### src/rtl/uart_pkg.sv
// uart_pkg: shared UART transmitter types, frame constants and baud divider helper
package uart_pkg;
  typedef enum logic [1:0] {IDLE, START, DATA, STOP} uart_tx_state_t;
  localparam int UART_DATA_BITS = 8;
  localparam int UART_STOP_BITS = 1;
  function automatic int calc_baud_div(input int clk_freq, input int baud);
    return (clk_freq + baud / 2) / baud;
  endfunction
endpackage

### src/rtl/sync_fifo.sv
// sync_fifo: single-clock FIFO with registered full/empty/count; caller guarantees legal push/pop
module sync_fifo #(
  parameter int WIDTH = 8,
  parameter int DEPTH = 16
) (
  input  logic                     clk,
  input  logic                     rst_n,
  input  logic                     push,
  input  logic                     pop,
  input  logic [WIDTH-1:0]         din,
  output logic [WIDTH-1:0]         dout,
  output logic                     full,
  output logic                     empty,
  output logic [$clog2(DEPTH):0]   count
);
  localparam int AW = $clog2(DEPTH);
  localparam logic [AW:0] FULL_CNT = DEPTH[AW:0];
  logic [WIDTH-1:0] mem [DEPTH];
  logic [AW-1:0] wr_ptr, rd_ptr;
  logic [AW:0] nxt;
  assign dout = mem[rd_ptr];
  always_comb nxt = count + {{AW{1'b0}}, push} - {{AW{1'b0}}, pop};
  always_ff @(posedge clk or negedge rst_n)
    if (!rst_n) begin
      wr_ptr <= '0;
      rd_ptr <= '0;
      count  <= '0;
      full   <= 1'b0;
      empty  <= 1'b1;
    end else begin
      if (push) wr_ptr <= wr_ptr + AW'(1);
      if (pop) rd_ptr <= rd_ptr + AW'(1);
      count <= nxt;
      full  <= nxt == FULL_CNT;
      empty <= nxt == '0;
    end
  always_ff @(posedge clk)
    if (push) mem[wr_ptr] <= din;
endmodule

### src/rtl/uart_tx_fifo.sv
// uart_tx_fifo: buffered 8N1 UART transmitter, LSB first, FIFO drained by a bit-timing FSM
module uart_tx_fifo
  import uart_pkg::*;
#(
  parameter int CLK_FREQ   = 48_000_000,
  parameter int BAUD       = 115_200,
  parameter int FIFO_DEPTH = 16
) (
  input  logic                          Clk,
  input  logic                          Reset_N,
  input  logic                          wr_en,
  input  logic [7:0]                    wr_data,
  input  logic                          clr_overflow,
  output logic                          full,
  output logic                          empty,
  output logic [$clog2(FIFO_DEPTH):0]   count,
  output logic                          busy,
  output logic                          overflow,
  output logic                          tx_out
);
  localparam int BAUD_DIV = calc_baud_div(CLK_FREQ, BAUD);
  localparam int BW = $clog2(BAUD_DIV);
  localparam logic [BW-1:0] BAUD_LAST = BW'(BAUD_DIV - 1);
  uart_tx_state_t state;
  logic [BW-1:0] baud_cnt;
  logic [2:0] bit_cnt;
  logic [7:0] shift, fifo_dout;
  logic baud_last, pop, push;
  assign baud_last = baud_cnt == BAUD_LAST;
  // Popping on the last stop clock chains frames with no idle gap
  assign pop = !empty && (state == IDLE ||
               (state == STOP && baud_last && bit_cnt == 3'(UART_STOP_BITS - 1)));
  assign push = wr_en && (!full || pop);
  sync_fifo #(.WIDTH(8), .DEPTH(FIFO_DEPTH)) u_fifo (
    .clk(Clk),
    .rst_n(Reset_N),
    .push(push),
    .pop(pop),
    .din(wr_data),
    .dout(fifo_dout),
    .full(full),
    .empty(empty),
    .count(count)
  );
  // tx_out and busy follow the state one clock later, so the line falls two edges after the write
  always_ff @(posedge Clk or negedge Reset_N)
    if (!Reset_N) begin
      state    <= IDLE;
      baud_cnt <= '0;
      bit_cnt  <= '0;
      shift    <= '0;
      tx_out   <= 1'b1;
      busy     <= 1'b0;
      overflow <= 1'b0;
    end else begin
      tx_out   <= state == START ? 1'b0 : state == DATA ? shift[0] : 1'b1;
      busy     <= state != IDLE;
      overflow <= clr_overflow ? 1'b0 : (wr_en && !push) ? 1'b1 : overflow;
      if (pop) begin
        shift    <= fifo_dout;
        baud_cnt <= '0;
        bit_cnt  <= '0;
        state    <= START;
      end else if (state != IDLE) begin
        baud_cnt <= baud_last ? '0 : baud_cnt + BW'(1);
        if (baud_last)
          case (state)
            START: begin
              state   <= DATA;
              bit_cnt <= '0;
            end
            DATA: begin
              shift   <= shift >> 1;
              bit_cnt <= bit_cnt + 3'd1;
              if (bit_cnt == 3'(UART_DATA_BITS - 1)) begin
                state   <= STOP;
                bit_cnt <= '0;
              end
            end
            STOP:
              if (bit_cnt == 3'(UART_STOP_BITS - 1)) state <= IDLE;
              else bit_cnt <= bit_cnt + 3'd1;
            default: state <= IDLE;
          endcase
      end
    end
endmodule
### config.mk
export PLATFORM = asap7
export DESIGN_NAME = uart_tx_fifo
export DESIGN_NICKNAME = d
export VERILOG_FILES = /design/src/rtl/uart_pkg.sv /design/src/rtl/sync_fifo.sv /design/src/rtl/uart_tx_fifo.sv
export SDC_FILE = /design/constraint.sdc
export NUM_CORES = 1
export LEC_CHECK = 0
export BUFFER_PORTS_ARGS = -buffer_cell BUFx2_ASAP7_75t_R
export CELL_PAD_IN_SITES_DETAIL_PLACEMENT = 1
export CELL_PAD_IN_SITES_GLOBAL_PLACEMENT = 1
export CORE_MARGIN = 1
export CORE_UTILIZATION = 50
export CORNER = WC
export CTS_BUF_LIST = BUFx4_ASAP7_75t_R BUFx8_ASAP7_75t_R
export CTS_CLUSTER_SIZE = 40
export DETAILED_ROUTE_END_ITERATION = 7
export PLACE_DENSITY_LB_ADDON = 0.1
export SLEW_MARGIN = 15
export SYNTH_ARGS = -nofsm -noshare
export SYNTH_HDL_FRONTEND = slang
export SYNTH_HIERARCHICAL = 1
export SYNTH_MINIMUM_KEEP_SIZE = 0
export SYNTH_SLANG_ARGS = --single-unit
### constraint.sdc
# times in ps, capacitances in fF
create_clock -name Clk -period 880 [get_ports Clk]
set_input_delay 176 -clock Clk [delete_from_list [all_inputs] [get_ports Clk]]
set_output_delay 176 -clock Clk [all_outputs]
set_load 1 [all_outputs]
### Word level (Yosys, flattened, before mapping)

Memories as Yosys holds them, arrays and structs flattened.
Index checks and enable logic that the tools add are counted.

* multiplexer cells: 25
* $add $sub $neg: 6
* shift operators: 0
* equal/unequal tests: 9
* bitwise logic cells: 0
* divide/modulo/power cells: 0
* order comparisons: 0
* multipliers: 0
* reductions and logical operators: 22

Operators by type and width (count)
* 8-bit two-way mux: 4
* 9-bit two-way mux: 3
* 3-bit two-way mux: 5
* 2-bit two-way mux: 5
* 2-bit nonzero test: 5
* 9-bit by 1-bit adder with 9-bit output (second input constant): 1
* 9-bit == test (second input constant): 1
* 3-bit one-hot mux with 3 select lines: 1
* 4-bit by 1-bit adder with 4-bit output (second input constant): 2
* 4-bit AND reduction: 2
* 1-bit two-way mux: 6
* 3-bit by 2-bit inequality test with 1-bit output (second input constant): 2
* 2-bit one-hot mux with 3 select lines: 1
* 5-bit by 1-bit adder with 5-bit output: 1
* 5-bit == test (second input constant): 1
* 1-bit logical AND: 5
* 5-bit zero test: 1
* 5-bit by 1-bit subtractor with 5-bit output: 1
* 2-bit == test (second input constant): 2
* 4-bit nonzero test: 1
* 3-bit by 1-bit adder with 3-bit output (second input constant): 1
* 3-bit == test (second input constant): 1
* 1-bit zero test: 3
* 3-bit zero test: 1
* 5 further kinds: 6

* flip-flop bits (word level): 40
* memories kept: 1
* word-level logic and storage cells: 75
* bits in latches: 0
* bits in writable memories: 128
* bits in read-only memories: 0

Memories
* u_fifo.mem: depth 16, width 8, rd ports 1, clocked after memory_dff 0, write ports 1, RTL line sync_fifo.sv:18 `logic [WIDTH-1:0] mem [DEPTH];`

### Longest topological paths before layout

Gate-level depths: netlist of run 1.

* word-level depth: 11
* gate-level depth with buffers: 18

### Modules after synthesis

Netlist of run 1, hierarchy kept.

By module, submodules not included
* sync_fifo: instances 1, area an instance 99.392 um2, cells an instance 735, sequential area each 43.011 um2
* uart_tx_fifo: instances 1, area an instance 19.260 um2, cells an instance 132, sequential area each 9.477 um2

### Worst setup path after synthesis of run 1

OpenSTA, ideal clock, no wires.

* path type: register -> register
* from: register bit_cnt[1]
* to: register u_fifo.full
* slack: 70.4 ps
* data arrival time: 774.2 ps
* cell stages (with the launch flop): 19
* data required time: 844.6 ps
* clock period less this slack: 809.6 ps
* path buffers: 3
* cells stage by stage: DFFASRHQNx1 > INVx1 > OR5x1 > AO21x1 > AO21x1 > BUFx6f > INVx4 > BUFx12f > OA21x2 > BUFx4f > XNOR2x2 > OR2x2 > FAx1 > INVx1 > OR4x1 > AND2x2 > XNOR2x2 > INVx2 > AND3x1

* cells in the longest elaborated chain, start to end: 9

RTL lines
* from (decl): RTL line uart_tx_fifo.sv:26 `logic [2:0] bit_cnt;`
* from (signal assigned): RTL line uart_tx_fifo.sv:74 `bit_cnt <= bit_cnt + 3'd1;`
* from (signal assigned): RTL line uart_tx_fifo.sv:82 `else bit_cnt <= bit_cnt + 3'd1;`
* 3-bit zero test: RTL line uart_tx_fifo.sv:32 `(state == STOP && baud_last && bit_cnt == 3'(UART_STOP_BITS - 1)));`
* 1-bit logical AND: RTL line uart_tx_fifo.sv:32
* 1-bit logical OR: RTL line uart_tx_fifo.sv:31 `assign pop = !empty && (state == IDLE ||`
* 1-bit logical AND: RTL line uart_tx_fifo.sv:31
* named net pop: RTL line uart_tx_fifo.sv:28 `logic baud_last, pop, push;`
* 1-bit logical OR: RTL line uart_tx_fifo.sv:33 `assign push = wr_en && (!full || pop);`
* 1-bit logical AND: RTL line uart_tx_fifo.sv:33
* named net push: RTL line uart_tx_fifo.sv:28
* 5-bit by 1-bit adder with 5-bit output: RTL line sync_fifo.sv:22 `always_comb nxt = count + {{AW{1'b0}}, push} - {{AW{1'b0}}, pop};`
* 5-bit by 1-bit subtractor with 5-bit output: RTL line sync_fifo.sv:22
* named net u_fifo.nxt[4]: RTL line sync_fifo.sv:20 `logic [AW:0] nxt;`
* 5-bit == test: RTL line sync_fifo.sv:34 `full <= nxt == FULL_CNT;`
* to (signal assigned): RTL line sync_fifo.sv:28 `full <= 1'b0;`
* to (signal assigned): RTL line sync_fifo.sv:34
* to (decl): RTL line sync_fifo.sv:12 `output logic full,`

The timed path passes the listed nets, and every way through them passes these cells.
A chain may end at the register's enable or synchronous reset.

### Worst setup path after layout of run 1

* from: register bit_cnt[0]
* to: register u_fifo.full

* cells in the longest elaborated chain, start to end: 9

RTL lines (RTL line)
* 3-bit zero test: uart_tx_fifo.sv:32
* 1-bit logical AND: uart_tx_fifo.sv:32
* 1-bit logical OR: uart_tx_fifo.sv:31
* 1-bit logical AND: uart_tx_fifo.sv:31
* 1-bit logical OR: uart_tx_fifo.sv:33
* 1-bit logical AND: uart_tx_fifo.sv:33
* named net push: uart_tx_fifo.sv:28
* 5-bit by 1-bit adder with 5-bit output: sync_fifo.sv:22
* 5-bit by 1-bit subtractor with 5-bit output: sync_fifo.sv:22
* named net u_fifo.nxt[4]: sync_fifo.sv:20
* 5-bit == test: sync_fifo.sv:34

The timed path passes the listed nets, and every way through them passes these cells.

==> key figures, run 1 <==
Global route
  • Largest net degree at the start of global routing: 77
  • Global-route wire length before repair: approximately 3700 µm
  • Grt M3 use: 0.194
  • M2 Use GR: 0.232
  • Global route overflow: 0
  • Routing usage on M4: 0.0213
  • GRT Total Usage: 0.0953
  • GR peak layer: M2
  • Vias in the first global route: between 7k and 8k

Die
  • Die footprint: 303 µm²
  • IO Pins: 22
  • Die height: 17.4 µm
  • Starting Density: 0.512
  • Num rows: 56
  • Core area: 232 µm²
  • Die width: 17.4 µm

Clock network
  • CTS Hold Bufs: 0
  • Number of gates resized after cts: 0
  • Worst skew pair latency: about 120 ps
  • CTS tree: done
  • Total CTS buffers: 17
  • Clock root buffer: BUFx4
  • Clock transition at path regs: 28 ps
  • Post-CTS setup buffer count: 0
  • Clock buffer depth: 2
  • H-tree Lvls: 4
  • Clock sink count: around 170

Setup path
  • Bufs and invs on worst path: 4
  • Element type at the critical path end: flop
  • Critical path launch point type: flop
  • Worst path slowest cell: DFFASRHQNx1
  • Reg2reg setup slack: ~50 ps
  • Critical Path AT: 914 ps
  • CP Max Fanout: 16
  • WP data required: about 960 ps
  • Critical path class: reg2reg
  • CP delay by family, top: simple AND/OR/NAND/NOR gates
  • CP Cell Sequence: INVx1, OR5x1, AO21x1, AO21x1, INVx4, OA21x2, XNOR2x2, OR2x2, FAx1, INVx1, OR4x1, AND2x2, XNOR2x2, INVx2, AND3x1
  • CP max stage delay: 112 ps

Timing
  • Worst-Margin Slew: about 250 ps
  • Slew HR: 0.210
  • Pins over their slew limit: 0
  • Setup TNS: 0 ps
  • Fin Clk Skew: ~8.4 ps
  • Hold Violations, Final: 0
  • Tcrit/Tclk final: 0.943
  • RSZ-0062 raised after global routing: false
  • Peak Freq: roughly 1200 MHz
  • Final setup violation count: 0
  • Min Tclk post-route: approximately 830 ps
  • Slack of the critical path: ~50 ps

Job
  • Max-cap violations: 0

Yosys
  • Yosys reg bits: 168
  • Top-area cell type share of the netlist area: 0.315
  • Adder-cell share of the synthesized area: 0.00172
  • Mapped cell area: around 120 µm²
  • Area fraction in compound gates after synthesis: 0.220
  • Yosys Warn Count: 33
  • Most used DFF post-synth: DFFHQNx1
  • Yosys top cell by area: DFFHQNx1
  • Post-synthesis sequential area ratio: 0.442
  • Ranking of synthesized cells by area: DFFHQNx1 31%, DFFASRHQNx1 13%, AO21x1 8.6%
  • Mapped Avg Cell Area: 0.137 µm²
  • Largest family of logic cells by synthesized area: simple AND/OR/NAND/NOR gates
  • Async SR Flop Fraction: 0.238
  • Cell count after synthesis: 867
  • Xor/xnor share of the synthesized area: 0.0162
  • Post-synth cell types: 44
  • Simple-gate area share of the yosys netlist: 0.229

Layout
  • FF/Latch Area: around 52 µm²
  • Share of cells above drive strength 1: 0.265
  • Fill cell count: between 1.5k and 2k
  • Most frequent cells in the layout: 128 x DFFHQNx1, 116 x AO21x1, 99 x NAND2x1
  • Area Growth Syn to Fin: 3.28%
  • Antenna Cells: 0
  • Most common cell after layout, fill and taps aside: DFFHQNx1
  • Final #Nets: roughly 900
  • Multi-input gate area in the final layout: 55.5 µm²

Drt
  • Antenna Nets Post-Route: 0
  • Drt pass-1 iters: 4
  • Residual DRC: 0
  • Final WL: roughly 2300 µm
  • Vias: approximately 7.5k
  • Via/cell ratio: ~7.4
  • Routed len/inst: around 2.3 µm
  • Initial DRC Count: ~160

Power and ir drop
  • Max IR drop VDD: approximately 1.7 mV
  • P_sw: approximately 230 µW
  • Combinational share of power: 0.333
  • Power Density: 6060 nW/µm²
  • Leak Pwr: about 1400 nW
  • Cell internal pwr: 515 µW
  • Clock power share: 0.172
  • Sw Ratio: 0.305
  • Sequential power share: 0.494

Placement
  • DP HPWL: approximately 1600 µm
  • Port Buf Inserts: 21
  • Pre-CTS setup slack: roughly 62 ps
  • Routability cong.: 0.574

Hold path
  • Hold Path Class: in2async

Run status
  • Status: complete, no violations
-- per-layer routing --
| metal | part of all wire | vias up | wire length [µm] |
|---|---|---|---|
| M1 | - | 2896 | - |
| M2 | 0.43 | 4265 | 1020 |
| M3 | 0.50 | 283 | 1160 |
| M4 | 0.054 | 32 | 127 |
| M5 | 0.014 | 3 | 33 |
| M6 | 0.0013 | 0 | 3 |
| M7 | 0 | - | 0 |
-- per-stage QoR --
| stage | hold WS (ps) | instances | cell area (µm²) | total power [mW] | utilization |
|---|---|---|---|---|---|
| after CTS | 79.8 | 1014 | 123 | 0.745 | 0.528 |
| after floorplan | 75.4 | 905 | 120 | 0.601 | - |
| after global placement | 77.5 | 982 | 118 | 0.614 | 0.510 |
| after detailed placement | 79.6 | 982 | 118 | 0.620 | 0.510 |
| after global routing | 71.9 | 1014 | 123 | 0.768 | 0.528 |
| final | 77.8 | 1014 | 123 | 0.743 | 0.528 |
-- flip-flops by register name, indices dropped and copies added, names as in the netlist --
signal,flops
baud_cnt,9
bit_cnt,3
busy,1
overflow,1
shift,8
state,2
tx_out,1
u_fifo/count,5
u_fifo/empty,1
u_fifo/full,1
u_fifo/mem,128
u_fifo/rd_ptr,4
u_fifo/wr_ptr,4
-- area by class of cell --
cell class,count,area share
repair buffers,26,0.0158
clock buffers,21,0.0276
clock inverters,11,0.00773
flip-flops and latches,168,0.428
well taps,112,0.0267
multi-input cells,566,0.453
inverters,70,0.0269
tie cells,40,0.0143
-- power by group through the flow --
stage          combinational [mW]  sequential, mW  clock (mW)
3_5_place_dp                0.247           0.373           0
6_report                    0.248           0.367       0.128
4_1_cts                     0.249           0.367       0.129
2_1_floorplan               0.240           0.361           0
3_3_place_gp                0.242           0.371           0
5_1_grt                     0.261           0.372       0.135
-- path summary, 6_finish.rpt --
kind / cells past startpoint / start / to
worst max-delay path: 15 / bit_cnt[0] / u_fifo/full
worst min-delay path: 1 / Reset_N / baud_cnt[2]
worst max register to register: 15 / bit_cnt[0] / u_fifo/full
worst min register to register: 1 / u_fifo/mem[5][5] / u_fifo/mem[5][5]
max in group asynchronous: 2 / Reset_N / u_fifo/empty
min in group Clk: 1 / u_fifo/mem[5][5] / u_fifo/mem[5][5]
-- synthesized netlist by cell type, types with 2 or more instances --
cell         count
AND2x2          46
AND2x4           2
AND3x1          19
AND3x2           3
AND4x1           7
AND5x2           2
AO21x1         116
AO21x2           6
AO222x2          3
AO22x1           7
AO32x1           5
AO33x2           4
AOI21x1         13
AOI221x1         2
AOI22x1          7
BUFx12f          8
BUFx2           21
BUFx3           15
BUFx4f           4
BUFx6f          13
DFFASRHQNx1     40
DFFHQNx1       128
INVx1           61
INVx2            5
INVx4            3
NAND2x1         99
NOR2x1          87
OA211x2         26
OA21x2          61
OAI21x1          5
OR2x2            4
OR3x1           13
OR4x1            9
OR5x1            2
TIEHIx1          2
XNOR2x2         11
-- kinds of logic after synthesis --
family          count (synthesis)
xor+xnor                       12
compound gates                255
fa+ha+maj                       1
buf+inv                       131
flops                         168
simple gates                  298
other cells                     2
No activity file was read; power rests on OpenSTA's default activity.
==> run 2, diff against run 1 <==
CORE_ASPECT_RATIO = 0.7   (was default)
==> key figures, run 2 (synthesis gave the netlist of run 1 again) <==
Die
  • Num rows: 47 (-16%)
  • Die height: 14.9 µm (-14%)
  • Starting Density: 0.509 (-0.00243)
  • Die width: 20.4 µm (+17%)
  • Core area: 233 µm² (+0.48%)
  • IO Pins: 22 (unchanged)
  • Die footprint: 304 µm² (+0.33%)

Setup path
  • FF-to-FF Start: bit_cnt[0]
  • Critical path launch point type: flop
  • Element type at the critical path end: flop
  • Critical Path AT: 924 ps (+10 ps)
  • WP data required: 967 ps (+3 ps)
  • CP Max Fanout: 16 (unchanged)
  • Critical path class: reg2reg
  • Reg2reg setup slack: 43 ps (-7 ps)
  • RR Endpoint: u_fifo/full
  • Worst reg-to-reg path cell count: 15 (unchanged)

Clock network
  • Clock transition at path regs: 28 ps (about the same)
  • H-tree Lvls: 4 (unchanged)
  • CTS Hold Bufs: 0 (unchanged)
  • Clock root buffer: BUFx4
  • Post-CTS setup buffer count: 0 (unchanged)
  • CTS tree: done
  • Clock buffer depth: 2 (unchanged)
  • Worst skew pair latency: 118 ps (+2 ps)
  • Number of gates resized after cts: 0 (unchanged)
  • Clock sink count: 168 (unchanged)
  • Total CTS buffers: 17 (unchanged)

Placement
  • DP HPWL: 1660 µm (+5.2%)
  • Port Buf Inserts: 21 (unchanged)
  • Routability cong.: 0.584 (+1.7%)

Global route
  • Vias in the first global route: 7,091 (-0.46%)
  • Global-route wire length before repair: 3760 µm (+2.3%)
  • GRT Total Usage: 0.0977 (+0.00240)
  • Largest net degree at the start of global routing: 77 (unchanged)
  • Global route overflow: 0 (unchanged)

Power and ir drop
  • Sequential power share: 0.493 (about the same)
  • Combinational share of power: 0.332 (about the same)
  • Max IR drop VDD: 1.81 mV (+3.6%)
  • Sw Ratio: 0.312 (+0.00703)
  • Cell internal pwr: 510 µW (-0.90%)
  • Leak Pwr: 1350 nW (about the same)
  • P_sw: 232 µW (+2.4%)
  • Power Density: 6070 nW/µm² (about the same)
  • Clock power share: 0.175 (+0.003)

Layout
  • Util after Layout: 0.526 (-0.00220)
  • Most common cell after layout, fill and taps aside: DFFHQNx1
  • Share of cells above drive strength 1: 0.264 (-0.000816)
  • Area Growth Syn to Fin: 3.34% (about the same)
  • Final #Nets: 901 (-0.11%)
  • Largest reg by FF count: u_fifo/mem
  • Most frequent cells in the layout: 128 x DFFHQNx1, 116 x AO21x1, 99 x NAND2x1
  • Largest register FFs: 128 (unchanged)
  • Antenna Cells: 0 (unchanged)
  • Regs by FF count: u_fifo/mem: 128 flops, baud_cnt: 9 flops, shift: 8 flops

Timing
  • Slew HR: 0.177 (-0.0326)
  • Tcrit/Tclk final: 0.951 (+0.00797)
  • Setup TNS: 0 ps (unchanged)
  • Worst-Margin Slew: 263 ps (+10.4 ps)
  • Peak Freq: 1190 MHz (-0.84%)
  • Pins over their slew limit: 0 (unchanged)
  • RSZ-0062 raised after global routing: false
  • Min Tclk post-route: 837 ps (+7.01 ps)
  • Final setup violation count: 0 (unchanged)
  • Hold Violations, Final: 0 (unchanged)
  • Fin Clk Skew: 8.54 ps (+0.138 ps)

Hold path
  • Hold Path Depth: 1
  • Hold Path End: u_fifo/mem[5][4]
  • Hold_sp: u_fifo/mem[5][4]
  • Hold Path Class: reg2reg

Drt
  • WL M3: 1080 µm (-7.2%)
  • Drt pass-1 iters: 4 (unchanged)
  • Vias: 7,562 (+1.1%)
  • Wire length on M4: 181 µm (+43%)
  • Antenna Nets Post-Route: 0 (unchanged)
  • Final WL: 2420 µm (+3.2%)
  • Residual DRC: 0 (unchanged)
  • M2 WL: 1130 µm (+11%)
  • Routed len/inst: 2.43 µm (+5.1%)
  • Initial DRC Count: 184 (+17%)
  • Via/cell ratio: 7.60 (+3.0%)

Run status
  • Status: complete, no violations

Job
  • Max-cap violations: 0 (unchanged)
==> run 2: cell types whose count changed in the layout (fill, tap and decap cells not counted) <==
cell / change
INVx2: -2
BUFx2: -1
CKINVDCx6p67: +1
BUFx8: -1
INVx6: +1
INVx4: +3
INVx5: -1
BUFx4: -3
CKINVDCx5p33: +2
==> run 2: critical path, stage by stage (launching register included) <==
cell         delay (ps)
DFFASRHQNx1         111
INVx1                35
OR5x1                92
AO21x1               41
AO21x1               46
INVx4                36
OA21x2               68
XNOR2x2              68
OR2x2                40
FAx1                 56
INVx1                27
OR4x1                57
AND2x2               33
XNOR2x2              43
INVx2                14
AND3x1               34
==> run 2: how the worst max path moves through the flow <==
| stage | from | endpoint | slack, ps |
|---|---|---|---|
| 2_1_floorplan | bit_cnt[1] | u_fifo/full | 70 |
| 3_5_place_dp | bit_cnt[0] | u_fifo/full | 51 |
| 4_1_cts | bit_cnt[0] | u_fifo/full | 46 |
| 3_3_place_gp | bit_cnt[1] | u_fifo/full | 74 |
| 5_1_grt | bit_cnt[0] | u_fifo/full | 22 |
| 6_report | bit_cnt[0] | u_fifo/full | 43 |
==> run 2: power groups by stage <==
stage | registers, mW | clock network (mW) | logic [mW]
after CTS | 0.367 | 0.131 | 0.247
final | 0.367 | 0.130 | 0.247
after detailed placement | 0.373 | 0 | 0.245
after floorplan | 0.361 | 0 | 0.240
after global placement | 0.371 | 0 | 0.241
after global routing | 0.372 | 0.137 | 0.260
==> run 2: cell type report <==
class | instances | area, µm²
clock buffers | 17 | 2.90
clock inverters | 15 | 2.10
fillers | 1478 | 110
inverters | 70 | 3.30
multi-input cells | 566 | 55.5
flip-flops and latches | 168 | 52.5
well taps | 94 | 2.74
tie cells | 40 | 1.75
repair buffers | 25 | 1.87
==> run 2: per-layer routing <==
metal  vias up  global-route usage  part of all wire
M6           0                   0                 0
M4          31              0.0214             0.075
M7           -                   0                 0
M5           0              0.0197             0.013
M3         341               0.174              0.45
M2        4296               0.265              0.47
M1        2894                   -                 -
==> run 2: per-stage QoR <==
step	setup slack [ps]	power, mW	cell area [µm²]	std cells	hold slack, ps
after CTS	46.5	0.745	123	995	79.3
after floorplan	70.4	0.601	120	905	75.4
after detailed placement	51.4	0.618	118	963	79.3
final	43.1	0.744	123	995	79.4
after global routing	22.2	0.769	123	995	74.3
after global placement	74.5	0.612	118	963	78.0
==> run 3, diff against run 2 <==
BUFFER_PORTS_ARGS = default   (was -buffer_cell BUFx2_ASAP7_75t_R)
DONT_BUFFER_PORTS = 1   (was default)
MAX_ROUTING_LAYER = M5   (was default)
==> key figures, run 3 (synthesis gave the netlist of run 1 again) <==
Run status
  • Status: complete, no violations

Clock network
  • Post-CTS setup buffer count: 0 (unchanged)
  • CTS tree: done
  • H-tree Lvls: 4 (unchanged)
  • Clock buffer depth: 2 (unchanged)
  • Worst skew pair latency: 119 ps (about the same)
  • Number of gates resized after cts: 0 (unchanged)
  • Clock transition at path regs: 30 ps (+2 ps)
  • CTS Hold Bufs: 0 (unchanged)
  • Clock sink count: 168 (unchanged)
  • Total CTS buffers: 17 (unchanged)
  • Clock root buffer: BUFx4

Timing
  • Peak Freq: 1200 MHz (about the same)
  • Worst-Margin Slew: 254 ps (-9.08 ps)
  • Fin Clk Skew: 8.44 ps (-0.0966 ps)
  • RSZ-0062 raised after global routing: false
  • Slack of the critical path: 43.6 ps (+0.500 ps)
  • Slew HR: 0.206 (+0.0284)
  • Min Tclk post-route: 836 ps (-0.500 ps)
  • Tcrit/Tclk final: 0.950 (about the same)
  • Pins over their slew limit: 0 (unchanged)
  • Setup TNS: 0 ps (unchanged)
  • Hold Violations, Final: 0 (unchanged)
  • Final setup violation count: 0 (unchanged)

Drt
  • Initial DRC Count: 198 (+7.6%)
  • Drt pass-1 iters: 4 (unchanged)
  • WL M3: 1070 µm (-0.37%)
  • Via/cell ratio: 7.71 (+1.4%)
  • Vias: 7,516 (-0.61%)
  • Antenna Nets Post-Route: 0 (unchanged)
  • Wire length on M4: 214 µm (+18%)
  • Residual DRC: 0 (unchanged)
  • M2 WL: 1100 µm (-2.8%)
  • Final WL: 2420 µm (about the same)
  • Routed len/inst: 2.48 µm (+2.0%)

Power and ir drop
  • Power Density: 6100 nW/µm² (+0.59%)
  • Max IR drop VDD: 1.73 mV (-4.1%)
  • Cell internal pwr: 509 µW (-0.23%)
  • P_sw: 225 µW (-2.9%)
  • Sequential power share: 0.498 (+0.005)
  • Sw Ratio: 0.306 (-0.00586)
  • Leak Pwr: 1330 nW (-1.5%)
  • Combinational share of power: 0.326 (-0.006)
  • Clock power share: 0.175 (about the same)

Layout
  • Share of cells above drive strength 1: 0.247 (-0.0167)
  • Area Growth Syn to Fin: 1.63%
  • Largest reg by FF count: u_fifo/mem
  • Util after Layout: 0.518 (-0.00870)
  • Regs by FF count: u_fifo/mem: 128 flops, baud_cnt: 9 flops, shift: 8 flops
  • Fill cell count: 1,523 (+3.0%)
  • Most frequent cells in the layout: 128 x DFFHQNx1, 116 x AO21x1, 99 x NAND2x1
  • Final Cell Area: 121 µm² (-1.7%)
  • Largest register FFs: 128 (unchanged)
  • Antenna Cells: 0 (unchanged)
  • Final #Nets: 881 (-2.2%)
  • Layout Cells excl Fill: 975 (-2.0%)
  • Most common cell after layout, fill and taps aside: DFFHQNx1

Setup path
  • WP data required: 967 ps (about the same)
  • Critical path launch point type: flop
  • Element type at the critical path end: flop
  • Critical path class: reg2reg
  • Worst reg-to-reg path cell count: 15 (unchanged)
  • FF-to-FF Start: bit_cnt[1]
  • RR Endpoint: u_fifo/full
  • Critical Path AT: 923 ps (about the same)
  • CP Max Fanout: 16 (unchanged)
  • Reg2reg setup slack: 44 ps (about the same)

Placement
  • Cell Area, Placed: 116 µm² (-1.4%)
  • DP HPWL: 1640 µm (-1.2%)
  • Pre-CTS setup slack: 58.1 ps (+6.72 ps)
  • Routability cong.: 0.616 (+5.6%)
  • Port Buf Inserts: 0 (-100%)
  • Inst Count DP: 941 (-2.3%)

Global route
  • Global-route wire length before repair: 3720 µm (-1.0%)
  • Largest net degree at the start of global routing: 77 (unchanged)
  • GRT Total Usage: 0.127 (+0.0297)
  • Vias in the first global route: 6,895 (-2.8%)
  • Global route overflow: 0 (unchanged)

Die
  • Die width: 20.4 µm (unchanged)
  • IO Pins: 22 (unchanged)
  • Die height: 14.9 µm (unchanged)
  • Die footprint: 304 µm² (unchanged)
  • Num rows: 47 (unchanged)
  • Core area: 233 µm² (unchanged)
  • Starting Density: 0.509 (unchanged)

Job
  • Max-cap violations: 0 (unchanged)

Hold path
  • Hold Path Class: in2async
-- run 3: cell count changes in the layout (fill, tap and decap cells not counted) --
cell and delta:
INVx5 +3, CKINVDCx5p33 -2, BUFx2 -22, INVx6 +1
BUFx4f +2, INVx4 -5, CKINVDCx6p67 -1, BUFx8 +1
INVx2 +3
-- run 3: per-stage QoR --
step | hold slack (ps) | total power [mW]
CTS | 7.21 | 0.737
global placement | 77.6 | 0.604
detailed placement | 79.6 | 0.610
finish | 8.76 | 0.736
floorplan | 75.4 | 0.601
global route | 0.363 | 0.760
-- run 3: power groups by stage --
| stage | sequential (mW) | clock, mW | combinational, mW |
|---|---|---|---|
| floorplan | 0.361 | 0 | 0.240 |
| finish | 0.367 | 0.129 | 0.240 |
| CTS | 0.367 | 0.130 | 0.239 |
| detailed placement | 0.373 | 0 | 0.237 |
| global placement | 0.371 | 0 | 0.233 |
| global route | 0.372 | 0.136 | 0.252 |
-- run 3: cell type report --
cell class	count	area (µm²)	share of cell area
multi-input cells	566	55.5	0.460
flip-flops and latches	168	52.5	0.435
inverters	70	3.30	0.0273
clock buffers	18	3.08	0.0255
well taps	94	2.74	0.0227
tie cells	40	1.75	0.0145
clock inverters	14	1.27	0.0105
repair buffers	5	0.496	0.00411
-- run 3: worst max-delay path, stage by stage (launching register included) --
cell and delay (ps):
DFFASRHQNx1 115, INVx1 32, OR5x1 92, AO21x1 39
AO21x1 46, INVx4 34, OA21x2 68, XNOR2x2 68
OR2x2 39, FAx1 58, INVx1 25, OR4x1 57
AND2x2 33, XNOR2x2 43, INVx2 14, AND3x1 35
-- run 3: routing by layer --
layer | part of all wire | GRT usage | up-vias
M5 | 0.013 | 0.0170 | 0
M1 | - | - | 2854
M4 | 0.089 | 0.0306 | 27
M2 | 0.45 | 0.261 | 4295
M7 | 0 | - | -
M3 | 0.44 | 0.173 | 340
M6 | 0 | - | 0
-- run 3: worst max path at each step --
stage               start          end  cells past startpoint
6_report       bit_cnt[1]  u_fifo/full                     15
5_1_grt        bit_cnt[1]  u_fifo/full                     15
4_1_cts        bit_cnt[1]  u_fifo/full                     15
3_5_place_dp   bit_cnt[1]  u_fifo/full                     15
3_3_place_gp   bit_cnt[1]  u_fifo/full                     15
2_1_floorplan  bit_cnt[1]  u_fifo/full                     18
